### src/rtl/snake_pkg.sv
// Shared types and constants for the snake body block.
package snake_pkg;

  localparam int GRID     = 8;
  localparam int MAX_LEN  = 16;
  localparam int INIT_LEN = 3;

  // Starting snake lies on row 3, head at column 2 pointing right.
  localparam logic [2:0]  INIT_ROW  = 3'd3;
  // Row 3, columns 0..2 -> bits 24..26.
  localparam logic [63:0] INIT_INFO = 64'h0000_0000_0700_0000;

  typedef enum logic [1:0] {
    DIR_UP    = 2'b00,
    DIR_RIGHT = 2'b01,
    DIR_DOWN  = 2'b10,
    DIR_LEFT  = 2'b11
  } dir_t;

  typedef struct packed {
    logic [2:0] row;
    logic [2:0] col;
  } pos_t;

  typedef enum logic [1:0] {
    ST_RUN,
    ST_UPDATE,
    ST_REQ,
    ST_DEAD
  } state_t;

  // Opposite directions differ only in the upper encoding bit.
  function automatic logic is_opposite(input dir_t a, input dir_t b);
    return (2'(a) ^ 2'(b)) == 2'b10;
  endfunction

  // Bit position of a cell in the occupancy map.
  function automatic logic [5:0] cell_index(input pos_t p);
    return 6'(int'(p.row) * GRID + int'(p.col));
  endfunction

  // Segment i of the snake straight after reset; unused slots are zero.
  function automatic pos_t init_seg(input int i);
    pos_t p;
    p = '0;
    if (i < INIT_LEN) begin
      p.row = INIT_ROW;
      p.col = 3'(INIT_LEN - 1 - i);
    end
    return p;
  endfunction

endpackage

### src/rtl/snake_next_head.sv
// Next head cell one step from the current head, wrapping on the 8x8 grid.
module snake_next_head
  import snake_pkg::*;
(
  input  pos_t cur,
  input  dir_t dir,
  output pos_t nxt
);

  // 3-bit arithmetic gives the modulo-8 wrap for free.
  always_comb begin
    // NOTE: every always_comb output gets a default first so no path leaves it
    // unassigned, which would otherwise infer a latch.
    nxt = cur;
    unique case (dir)
      DIR_UP:    nxt.row = cur.row - 3'd1;
      DIR_DOWN:  nxt.row = cur.row + 3'd1;
      DIR_LEFT:  nxt.col = cur.col - 3'd1;
      DIR_RIGHT: nxt.col = cur.col + 3'd1;
    endcase
  end

endmodule

### src/rtl/snake_body.sv
// Snake body tracker: segment shift register, eat/collision detection,
// occupancy map and apple request handshake.
module snake_body
  import snake_pkg::*;
(
  input  logic        CLK,
  input  logic        RST,
  input  logic        tick,
  input  logic [1:0]  dir,
  input  logic [2:0]  apple_c,
  input  logic [2:0]  apple_r,
  output logic [63:0] info,
  output logic        apple_req,
  output logic [2:0]  head_c,
  output logic [2:0]  head_r,
  output logic [4:0]  len,
  output logic        dead
);

  pos_t        seg [MAX_LEN];
  logic [4:0]  len_q;
  dir_t        cur_dir;
  state_t      state, state_nxt;
  logic        eat_q;
  logic        dead_q;
  logic [63:0] info_q;

  dir_t        req_dir;
  dir_t        eff_dir;
  pos_t        next_head;
  pos_t        apple;
  logic        accept;
  logic        eat;
  logic        grow;
  logic        hit;
  logic [63:0] info_build;

  assign req_dir = dir_t'(dir);
  // A reversal would run the head straight into the neck, so it is dropped.
  assign eff_dir = is_opposite(req_dir, cur_dir) ? cur_dir : req_dir;

  snake_next_head u_next_head (
    .cur (seg[0]),
    .dir (eff_dir),
    .nxt (next_head)
  );

  assign apple  = '{row: apple_r, col: apple_c};
  assign accept = tick && (state == ST_RUN);
  assign eat    = (next_head == apple);
  assign grow   = eat && (len_q < 5'(MAX_LEN));

  // Collision against the body; the tail only counts when it stays put (growth).
  always_comb begin
    hit = 1'b0;
    for (int i = 1; i < MAX_LEN; i++) begin
      if ((5'(i) < len_q) && (next_head == seg[i])) begin
        if (grow || (5'(i) != len_q - 5'd1)) hit = 1'b1;
      end
    end
  end

  // Occupancy map assembled from the live segments.
  always_comb begin
    info_build = '0;
    for (int i = 0; i < MAX_LEN; i++) begin
      if (5'(i) < len_q) info_build[cell_index(seg[i])] = 1'b1;
    end
  end

  // Control state register.
  always_ff @(posedge CLK) begin
    // NOTE: clocked state uses non-blocking assignments so every flop samples
    // pre-edge values regardless of statement order.
    if (RST) state <= ST_RUN;
    else     state <= state_nxt;
  end

  // Next-state logic: move, rebuild the map, then optionally ask for an apple.
  always_comb begin
    state_nxt = state;
    unique case (state)
      ST_RUN:    if (accept) state_nxt = hit ? ST_DEAD : ST_UPDATE;
      ST_UPDATE: state_nxt = eat_q ? ST_REQ : ST_RUN;
      ST_REQ:    state_nxt = ST_RUN;
      ST_DEAD:   state_nxt = ST_DEAD;
    endcase
  end

  // Segment array, length, heading and the sticky collision flag.
  always_ff @(posedge CLK) begin
    if (RST) begin
      // NOTE: the segment array is small and its contents are architectural
      // (head, map), so every slot is reset rather than left undefined.
      for (int i = 0; i < MAX_LEN; i++) seg[i] <= init_seg(i);
      len_q   <= 5'(INIT_LEN);
      cur_dir <= DIR_RIGHT;
      eat_q   <= 1'b0;
      dead_q  <= 1'b0;
    end else if (accept) begin
      if (hit) begin
        dead_q <= 1'b1;
      end else begin
        // Shifting every slot keeps the old tail one past the end, so growth
        // just extends len over it.
        seg[0] <= next_head;
        for (int i = MAX_LEN - 1; i > 0; i--) seg[i] <= seg[i-1];
        if (grow) len_q <= len_q + 5'd1;
        cur_dir <= eff_dir;
        eat_q   <= eat;
      end
    end
  end

  // The published map only moves on the cycle after a successful step.
  always_ff @(posedge CLK) begin
    if (RST)                     info_q <= INIT_INFO;
    else if (state == ST_UPDATE) info_q <= info_build;
  end

  assign info      = info_q;
  assign apple_req = (state == ST_REQ);
  assign head_c    = seg[0].col;
  assign head_r    = seg[0].row;
  assign len       = len_q;
  assign dead      = dead_q;

endmodule

### config.mk
export PLATFORM = asap7
export DESIGN_NAME = snake_body
export DESIGN_NICKNAME = d
export VERILOG_FILES = /design/src/rtl/snake_pkg.sv /design/src/rtl/snake_next_head.sv /design/src/rtl/snake_body.sv
export SDC_FILE = /design/constraint.sdc
export NUM_CORES = 1
export LEC_CHECK = 0
export ABC_CLOCK_PERIOD_IN_PS = 635
export BUFFER_PORTS_ARGS = -buffer_cell BUFx2_ASAP7_75t_R
export CORE_AREA = 1 1 23.3 23.5
export CORNER = TC
export CTS_CLUSTER_DIAMETER = 10
export CTS_CLUSTER_SIZE = 28
export DETAILED_ROUTE_END_ITERATION = 16
export DIE_AREA = 0 0 24.3 24.5
export PLACE_DENSITY = 0.7
export SLEW_MARGIN = 10
export SYNTH_ARGS = -nofsm -noshare
export SYNTH_HDL_FRONTEND = slang
export SYNTH_SLANG_ARGS = --single-unit
### constraint.sdc
# times in ps, capacitances in fF
create_clock -name CLK -period 635 [get_ports CLK]
set_input_delay 63.5 -clock CLK [delete_from_list [all_inputs] [get_ports CLK]]
set_output_delay 63.5 -clock CLK [all_outputs]
set_load 3 [all_outputs]
Word-level counts from Yosys, hierarchy flattened
Memories as Yosys holds them, arrays and structs flattened.
Index checks and enable logic that the tools add are counted.
{ "totals": {"register_bits": 75, "ramBits": 96, "memories": 1, "out_inout_bits": 77, "inputBits": 11} }
{ "mem_list": {"columns": ["memory", "depth", "word_bits", "read_ports", "rd_clocked_by_memory_dff", "write_ports", "line_no", "rtl"], "rows": [
  ["seg", 16, 6, 16, 0, 16, "snake_body.sv:20", "pos_t seg [MAX_LEN];"]
]} }
{ "classes": {"n_reduce_logical": 53, "n_mux": 107, "n_bitwise": 33, "eq_ne": 39, "add_sub_neg": 22, "n_lt_le_gt_ge": 49} }
{ "op_table": {"columns": ["cell", "count"], "rows": [
  ["$mux W64", 16],
  ["$or A64 B64 Y64", 15],
  ["$lt A6 B7 Y1 const B", 16],
  ["$add A6 B3 Y6", 16],
  ["$demux W1 S6", 16],
  ["$eq A6 B6 Y1", 16],
  ["$ge A6 B1 Y1 const B", 16],
  ["$mux W6", 16],
  ["$mux W1", 52],
  ["$lt A4 B5 Y1 const A", 8],
  ["$ne A4 B5 Y1 const A", 8],
  ["$logic_and A1 B1 Y1", 33],
  ["$lt A3 B5 Y1 const A", 4],
  ["$ne A3 B5 Y1 const A", 4],
  ["$or A1 B1 Y1", 16],
  ["$logic_or A1 B1 Y1", 15],
  ["$pmux W3 S2", 2],
  ["$eq A2 B2 Y1 const B", 5],
  ["$lt A1 B5 Y1 const A", 2],
  ["$lt A2 B5 Y1 const A", 2],
  ["$ne A2 B5 Y1 const A", 2],
  ["$mux W2", 4],
  ["$pmux W2 S4", 1],
  ["$add A3 B1 Y3 const B", 2],
  ["other kinds (12)", 16]
]} }

Logic depth before layout (Yosys ltp)
Gate-level depths: netlist (run 1).
{ "depth": {"depth_word": 43, "depth_mapped": 16, "ltp_nobuf": 12} }

Modules after synthesis
Synthesis (run 1) repeated with hierarchy kept, for this count alone.
{ "hier_totals": {"cells_unflattened": 2080, "area_unflattened_um2": 244.375} }
{ "modules_own_cells": {"columns": ["mod", "seq_area_each_um2", "cells_per_inst", "n_inst", "area_each_um2"], "rows": [
  ["snake_body", 49.864, 2062, 1, 242.145],
  ["snake_next_head", 0.000, 18, 1, 2.231]
]} }

Worst setup path after synthesis (run 1)
Ideal clock, no wire load.
{ "synth_path": {"kind": "register to register", "startpoint": "register cur_dir[0]", "endpoint": "memory seg[0][8] (netlist name)", "stages_incl_launch_ff": 15, "required_time_ps": 614.7, "slack_ps": 115.2, "path_buffers": 3, "setup_time_ps": 20.3, "arrival_time_ps": 499.6, "cell_sequence": "DFFHQNx1 -> BUFx6f -> INVx2 -> AND2x2 -> OR5x1 -> NAND2x1 -> XNOR2x2 -> OR5x1 -> OR2x2 -> AO32x1 -> AND5x2 -> NAND2x1 -> BUFx3 -> BUFx2 -> OA211x2"} }
{ "synth_rtl": {"columns": ["element", "line_no", "rtl"], "rows": [
  ["start: declaration", "snake_body.sv:22", "dir_t cur_dir;"],
  ["start signal: assignment", "snake_body.sv:109", "cur_dir <= eff_dir;"],
  ["end: declaration", "snake_body.sv:20", null]
]} }

==> flow_summary.json, run 1 <==
{
  "outcome": "completed",
  "cts_repair_resize_count": 0,
  "drtIter0Drc": 1716,
  "hold_start": "dir[1]",
  "seq_area_frac_synth_pct": 19.9,
  "synth.distinct_cells": 40,
  "postSynthCellCount": 2130,
  "synthDominantAreaCellType": "DFFHQNx1",
  "cts_root_cell": "BUFx8",
  "drcViolationCount": 0,
  "route.layer.m2.wl_um": 2720,
  "antenna_left": 0,
  "synthesis.nets": 2141,
  "power_per_cell_area_nw_per_um2": 4920,
  "postSynth.topFlopCell": "DFFHQNx1",
  "port-buffer-count": 87,
  "design.die.area_sq_um": 595,
  "maxSlewHeadroom_pct": 23.6,
  "floorplan.io_pins": 88,
  "grt-ovfl-total": 0,
  "m4_wire_length_um": 2290,
  "layout-drive-gt1-share_pct": 26.8,
  "worst_setup_path_startpoint": "cur_dir[0]",
  "synthDominantCellAreaShare_pct": 19.9,
  "leakagePower_nw": 231,
  "hold-worst-slack_ps": 24.3,
  "cts.reportedPaths.clkPinSlew_ps": 15,
  "place_hpwl_um": 8320,
  "num_vias": 27700,
  "timing.critical_path.required_ps": 704,
  "gp_routability_congestion": 0.798,
  "floorplan.core_area_sq_um": 499,
  "yosys_register_bits": 171,
  "number_of_buffers_created_by_cts": 17,
  "cts_htree_levels": 4,
  "finalCriticalPeriod_ps": 620,
  "cts_post_setup_buffers_inserted": 0,
  "cts_hold_buffers": 0,
  "insertion_delay_ps": 89,
  "number_of_setup_violations_in_the_final_report": 0,
  "fin_nets": 2146,
  "grt_util_all_layers_pct": 21.0,
  "grt_pass1_vias": 22200,
  "timing_max_transition_violations_final": 0,
  "total_negative_setup_slacks_ps": 0,
  "areaGrowthSynthToFinish_pct": 5.25,
  "total_routed_length_um": 10900,
  "min_path_type": "input port to flop",
  "crit_path_start_kind": "flop",
  "most-common-layout-cells": "AND3x1 (233), AO21x1 (219), INVx1 (214)",
  "max_slew.worst_pin.slew_ps": 244,
  "end_kind": "flop",
  "via_per_inst": 12.0,
  "routed.top_layer": "M7",
  "clock_sinks": 171,
  "m3RoutedLength_um": 4310,
  "clk_path_buf_depth": 2,
  "cts_tree": "done",
  "synthesis.yosys.warnings": 1,
  "fraction_of_synthesis_flops_using_an_asynchronous_set_or_reset_pin_pct": 0,
  "max_cap_viol_count": 0,
  "peakVddDrop_v": 0.00255,
  "syn_avg_cell_area_sq_um": 0.117,
  "skew_ps": 10.9,
  "final_hold_viol_count": 0,
  "syn-cell-area_sq_um": 250,
  "grt_setup_unrepaired": "false",
  "drt_pre_antenna_iters": 5,
  "critPathMaxFanout": 59,
  "num_rows": 83,
  "synth_top_cells_by_area": "DFFHQNx1 (20%), AO221x1 (11%), AND3x1 (8.2%)",
  "fp.dieW_um": 24.3,
  "grt_max_degree": 88,
  "cp_data_arrival_time_ps": 690,
  "mostFrequentLayoutCell": "AND3x1",
  "die_h_um": 24.5,
  "reg2reg_from": "cur_dir[0]",
  "timing.final.crit_share_pct": 97.7,
  "worst-setup-path-type": "flop to flop",
  "timing.fmax_mhz": 1610,
  "grt_first_pass_wirelength_um": 14500,
  "floorplan.initialDensity_pct": 50.1,
  "diodes": 0,
  "post_drt_wl_per_cell_um": 4.70
}
where the power goes:
group          switching, mW  internal (mW)  leakage, nW
clock                  0.159          0.238         12.3
combinational          0.268          0.208          180
sequential            0.0515          0.369         38.3
path summary, 6_finish.rpt:
check	slack [ps]	to	depth (start not counted)
hold / removal	24	cur_dir[1]	3
hold reg to reg	55	dead	1
setup reg to reg	15	seg[6][1]	13
setup / recovery	15	seg[6][1]	13
layer usage:
metal  up-vias  global-route usage [%]
M1        8574                       -
M2       13200                    41.1
M3        4290                    37.2
M4        1281                    12.0
M5         265                    11.4
M6          53                    1.92
M7           -                    2.43
through the flow:
| stage | util, % | cell area [sq um] | worst slack (ps) | cells | total power [mW] |
|---|---|---|---|---|---|
| 6_report | 52.8 | 263 | 14.5 | 2314 | 1.29 |
| 3_5_place_dp | 51.0 | 254 | 28.9 | 2282 | 0.885 |
| 2_1_floorplan | - | 250 | 115 | 2130 | 0.792 |
| 5_1_grt | 52.8 | 263 | 8.03 | 2314 | 1.31 |
| 3_3_place_gp | 51.0 | 254 | 34.2 | 2282 | 0.881 |
| 4_1_cts | 52.8 | 263 | 37.3 | 2314 | 1.28 |
cell usage after synthesis, types with 13 or more instances:
cell type,count
OR4x1,63
XOR2x2,15
DFFHQNx1,171
BUFx2,120
AO221x1,187
OA211x2,142
OR2x2,19
AO222x2,41
XNOR2x2,84
AND3x1,233
INVx1,215
AO22x1,69
AOI21x1,14
AO32x1,143
NOR2x1,31
OR5x1,13
NAND2x1,51
OR3x1,78
OA21x2,42
AND4x1,39
AND2x2,72
AO21x1,219
sequential cells by signal (all words and copies together) (netlist names):
| signal | flops |
|---|---|
| eat_q | 1 |
| cur_dir | 2 |
| info | 64 |
| state | 2 |
| seg | 96 |
| dead | 1 |
| len | 5 |
cell type report:
| type | instances | area, sq um |
|---|---|---|
| fillers | 2619 | 235 |
| multi-input cells | 1611 | 181 |
| flip-flops and latches | 171 | 49.9 |
| inverters | 218 | 9.61 |
| repair buffers | 116 | 9.23 |
| clock buffers | 20 | 6.62 |
| well taps | 166 | 4.84 |
| clock inverters | 12 | 2.13 |
logic make-up after synthesis:
kind of cell    Yosys count  synth area share, %
buf+inv                 348                 7.73
flops                   171                 19.9
compound gates          890                 42.8
simple gates            620                 23.0
xor+xnor                101                 6.49
critical path, cell delays in order, from the launching register on:
cell and delay (ps):
DFFHQNx1 82, OR2x2 37, AND4x1 42, OR2x2 26
XNOR2x2 53, BUFx3 40, XNOR2x2 33, AND4x1 31
AND4x1 38, AOI211x1 25, AND5x2 47, NAND2x1 29
BUFx6f 35, OA211x2 47
(Power assumes the default switching activity.)
==> run 2, diff against run 1 <==
PLACE_DENSITY = 0.69   (was 0.7)
==> run 2 against run 1 <==
  * The run now ends with setup timing unresolved
  * Routed wire length up 0.85%
  * Clock-buffer cell count is 3 higher
  * Cell area rose by 0.33%
  * Flip-flop and latch count stayed put
  * Largest power group unchanged
  * Highest routed layer unchanged
  * Register-to-register slack worse by 25 ps
  * Largest cell class unchanged
==> flow_summary.json, run 2 (same netlist as run 1, synthesis figures left out) <==
{
  "outcome": "finished with violations",
  "areaGrowthSynthToFinish_pct": 5.59,
  "power_per_cell_area_nw_per_um2": 4800,
  "num_vias": 27900,
  "design.die.area_sq_um": 595,
  "timing_max_transition_violations_final": 0,
  "die_h_um": 24.5,
  "fin_ws_ps": -10.7,
  "post_drt_wl_per_cell_um": 4.70,
  "peakVddDrop_v": 0.00206,
  "gp_routability_congestion": 0.814,
  "dpl_cell_area_sq_um": 255,
  "largest_reg_flops": 96,
  "max_cap_viol_count": 0,
  "cp_data_arrival_time_ps": 716,
  "drcViolationCount": 0,
  "number_of_setup_violations_in_the_final_report": 30,
  "violations": "setup timing",
  "total_routed_length_um": 11000,
  "floorplan.core_area_sq_um": 499,
  "layout-drive-gt1-share_pct": 27.7,
  "worst_setup_path_startpoint": "cur_dir[0]",
  "via_per_inst": 12.0,
  "grt_util_all_layers_pct": 21.2,
  "cts_hold_buffers": 0,
  "min_path_type": "input port to flop",
  "worst-setup-path-type": "flop to flop",
  "num_rows": 83,
  "maxSlewHeadroom_pct": 26.5,
  "port-buffer-count": 87,
  "crit_path_start_kind": "flop",
  "timing.final.crit_share_pct": 102,
  "timing.critical_path.required_ps": 705,
  "critPathMaxFanout": 65,
  "floorplan.initialDensity_pct": 50.1,
  "max_slew.worst_pin.slew_ps": 235,
  "grt_max_degree": 71,
  "diodes": 0,
  "end_kind": "flop",
  "leakagePower_nw": 233,
  "most-common-layout-cells": "AND3x1 (233), AO21x1 (219), INVx1 (214)",
  "postLayoutCellArea_sq_um": 264,
  "mostFrequentLayoutCell": "AND3x1",
  "drtIter0Drc": 1818,
  "clock_sinks": 171,
  "hold_start": "dir[1]",
  "timing.fmax_mhz": 1550,
  "skew_ps": 22.5,
  "finalCriticalPeriod_ps": 646,
  "grt-ovfl-total": 0,
  "place_hpwl_um": 8320,
  "fin_nets": 2165,
  "grt_first_pass_wirelength_um": 14800,
  "number_of_buffers_created_by_cts": 17,
  "antenna_left": 0,
  "drt_pre_antenna_iters": 9,
  "clk_path_buf_depth": 2,
  "floorplan.io_pins": 88,
  "cts_tree": "done",
  "registers.top_by_ff_count": "seg",
  "hold-worst-slack_ps": 11.0,
  "fp.dieW_um": 24.3,
  "cts_htree_levels": 4,
  "reg2reg_from": "cur_dir[0]",
  "final_hold_viol_count": 0,
  "grt_pass1_vias": 22200,
  "cts_root_cell": "BUFx8",
  "cts.reportedPaths.clkPinSlew_ps": 16,
  "finalCoreUtilization_pct": 52.9,
  "insertion_delay_ps": 98
}
==> run 2: cell count changes in the layout (fill, tap and decap cells not counted), moves of 2 or more <==
cell,change
INVx5,+3
BUFx4f,+5
CKINVDCx5p33,-2
BUFx3,+16
BUFx24,-3
==> run 2: critical path, cell delays in order (launching register included) <==
cell and delay, ps:
DFFHQNx2 74, BUFx3 26, NOR2x1 13, OA211x2 39, OR2x2 32, XNOR2x2 46, XNOR2x2 41, OR4x1 43
OR4x1 41, OA222x2 33, AND5x2 42, BUFx12f 27, AO21x1 52, OA211x2 36
==> run 2: final timing paths <==
path,to,slack [ps],cells after the start
worst max-delay path,seg[6][3],-11,13
worst min-delay path,cur_dir[1],11,3
worst max register to register,seg[6][3],-11,13
worst min register to register,dead,54,1
==> run 2: layer usage <==
layer | vias to the layer above | routed length (um) | global-route usage [%] | part of all wire, %
M7 | - | 45 | 0.380 | 0.41
M6 | 45 | 182 | 0.881 | 1.7
M5 | 237 | 1180 | 12.5 | 11
M4 | 1217 | 2330 | 12.4 | 21
M3 | 4237 | 4410 | 37.8 | 40
M2 | 13600 | 2820 | 41.9 | 26
M1 | 8609 | - | - | -
==> run 2: power by group <==
group | total (mW) | switching [mW] | internal, mW
Clock | 0.360 | 0.149 | 0.211
Sequential | 0.420 | 0.0510 | 0.369
Combinational | 0.487 | 0.271 | 0.216
==> run 2: final cells by class <==
type                            instances  area, sq um
Tap cell                              166         4.84
Inverter                              218         9.62
Timing Repair Buffer                  134         10.9
Multi-Input combinational cell       1612          181
Clock buffer                           23         6.14
Fill cell                            2595          235
Sequential cell                       171         49.9
Clock inverter                          9         1.14
==> run 2: repair_timing <==
action	4_1_cts	5_1_grt
setup endpoints to repair	0	50
resized for setup	0	10
setup buffers	0	13
==> run 2: through the flow <==
stage / instances / worst slack, ps / total power, mW / TNS [ps]
after floorplan: 2130 / 115 / 0.792 / 0
after global placement: 2287 / 42.3 / 0.881 / 0
after detailed placement: 2287 / 37.9 / 0.885 / 0
after CTS: 2319 / 38.3 / 1.24 / 0
after global routing: 2333 / -0.487 / 1.28 / -0.487
final: 2333 / -10.7 / 1.27 / -130
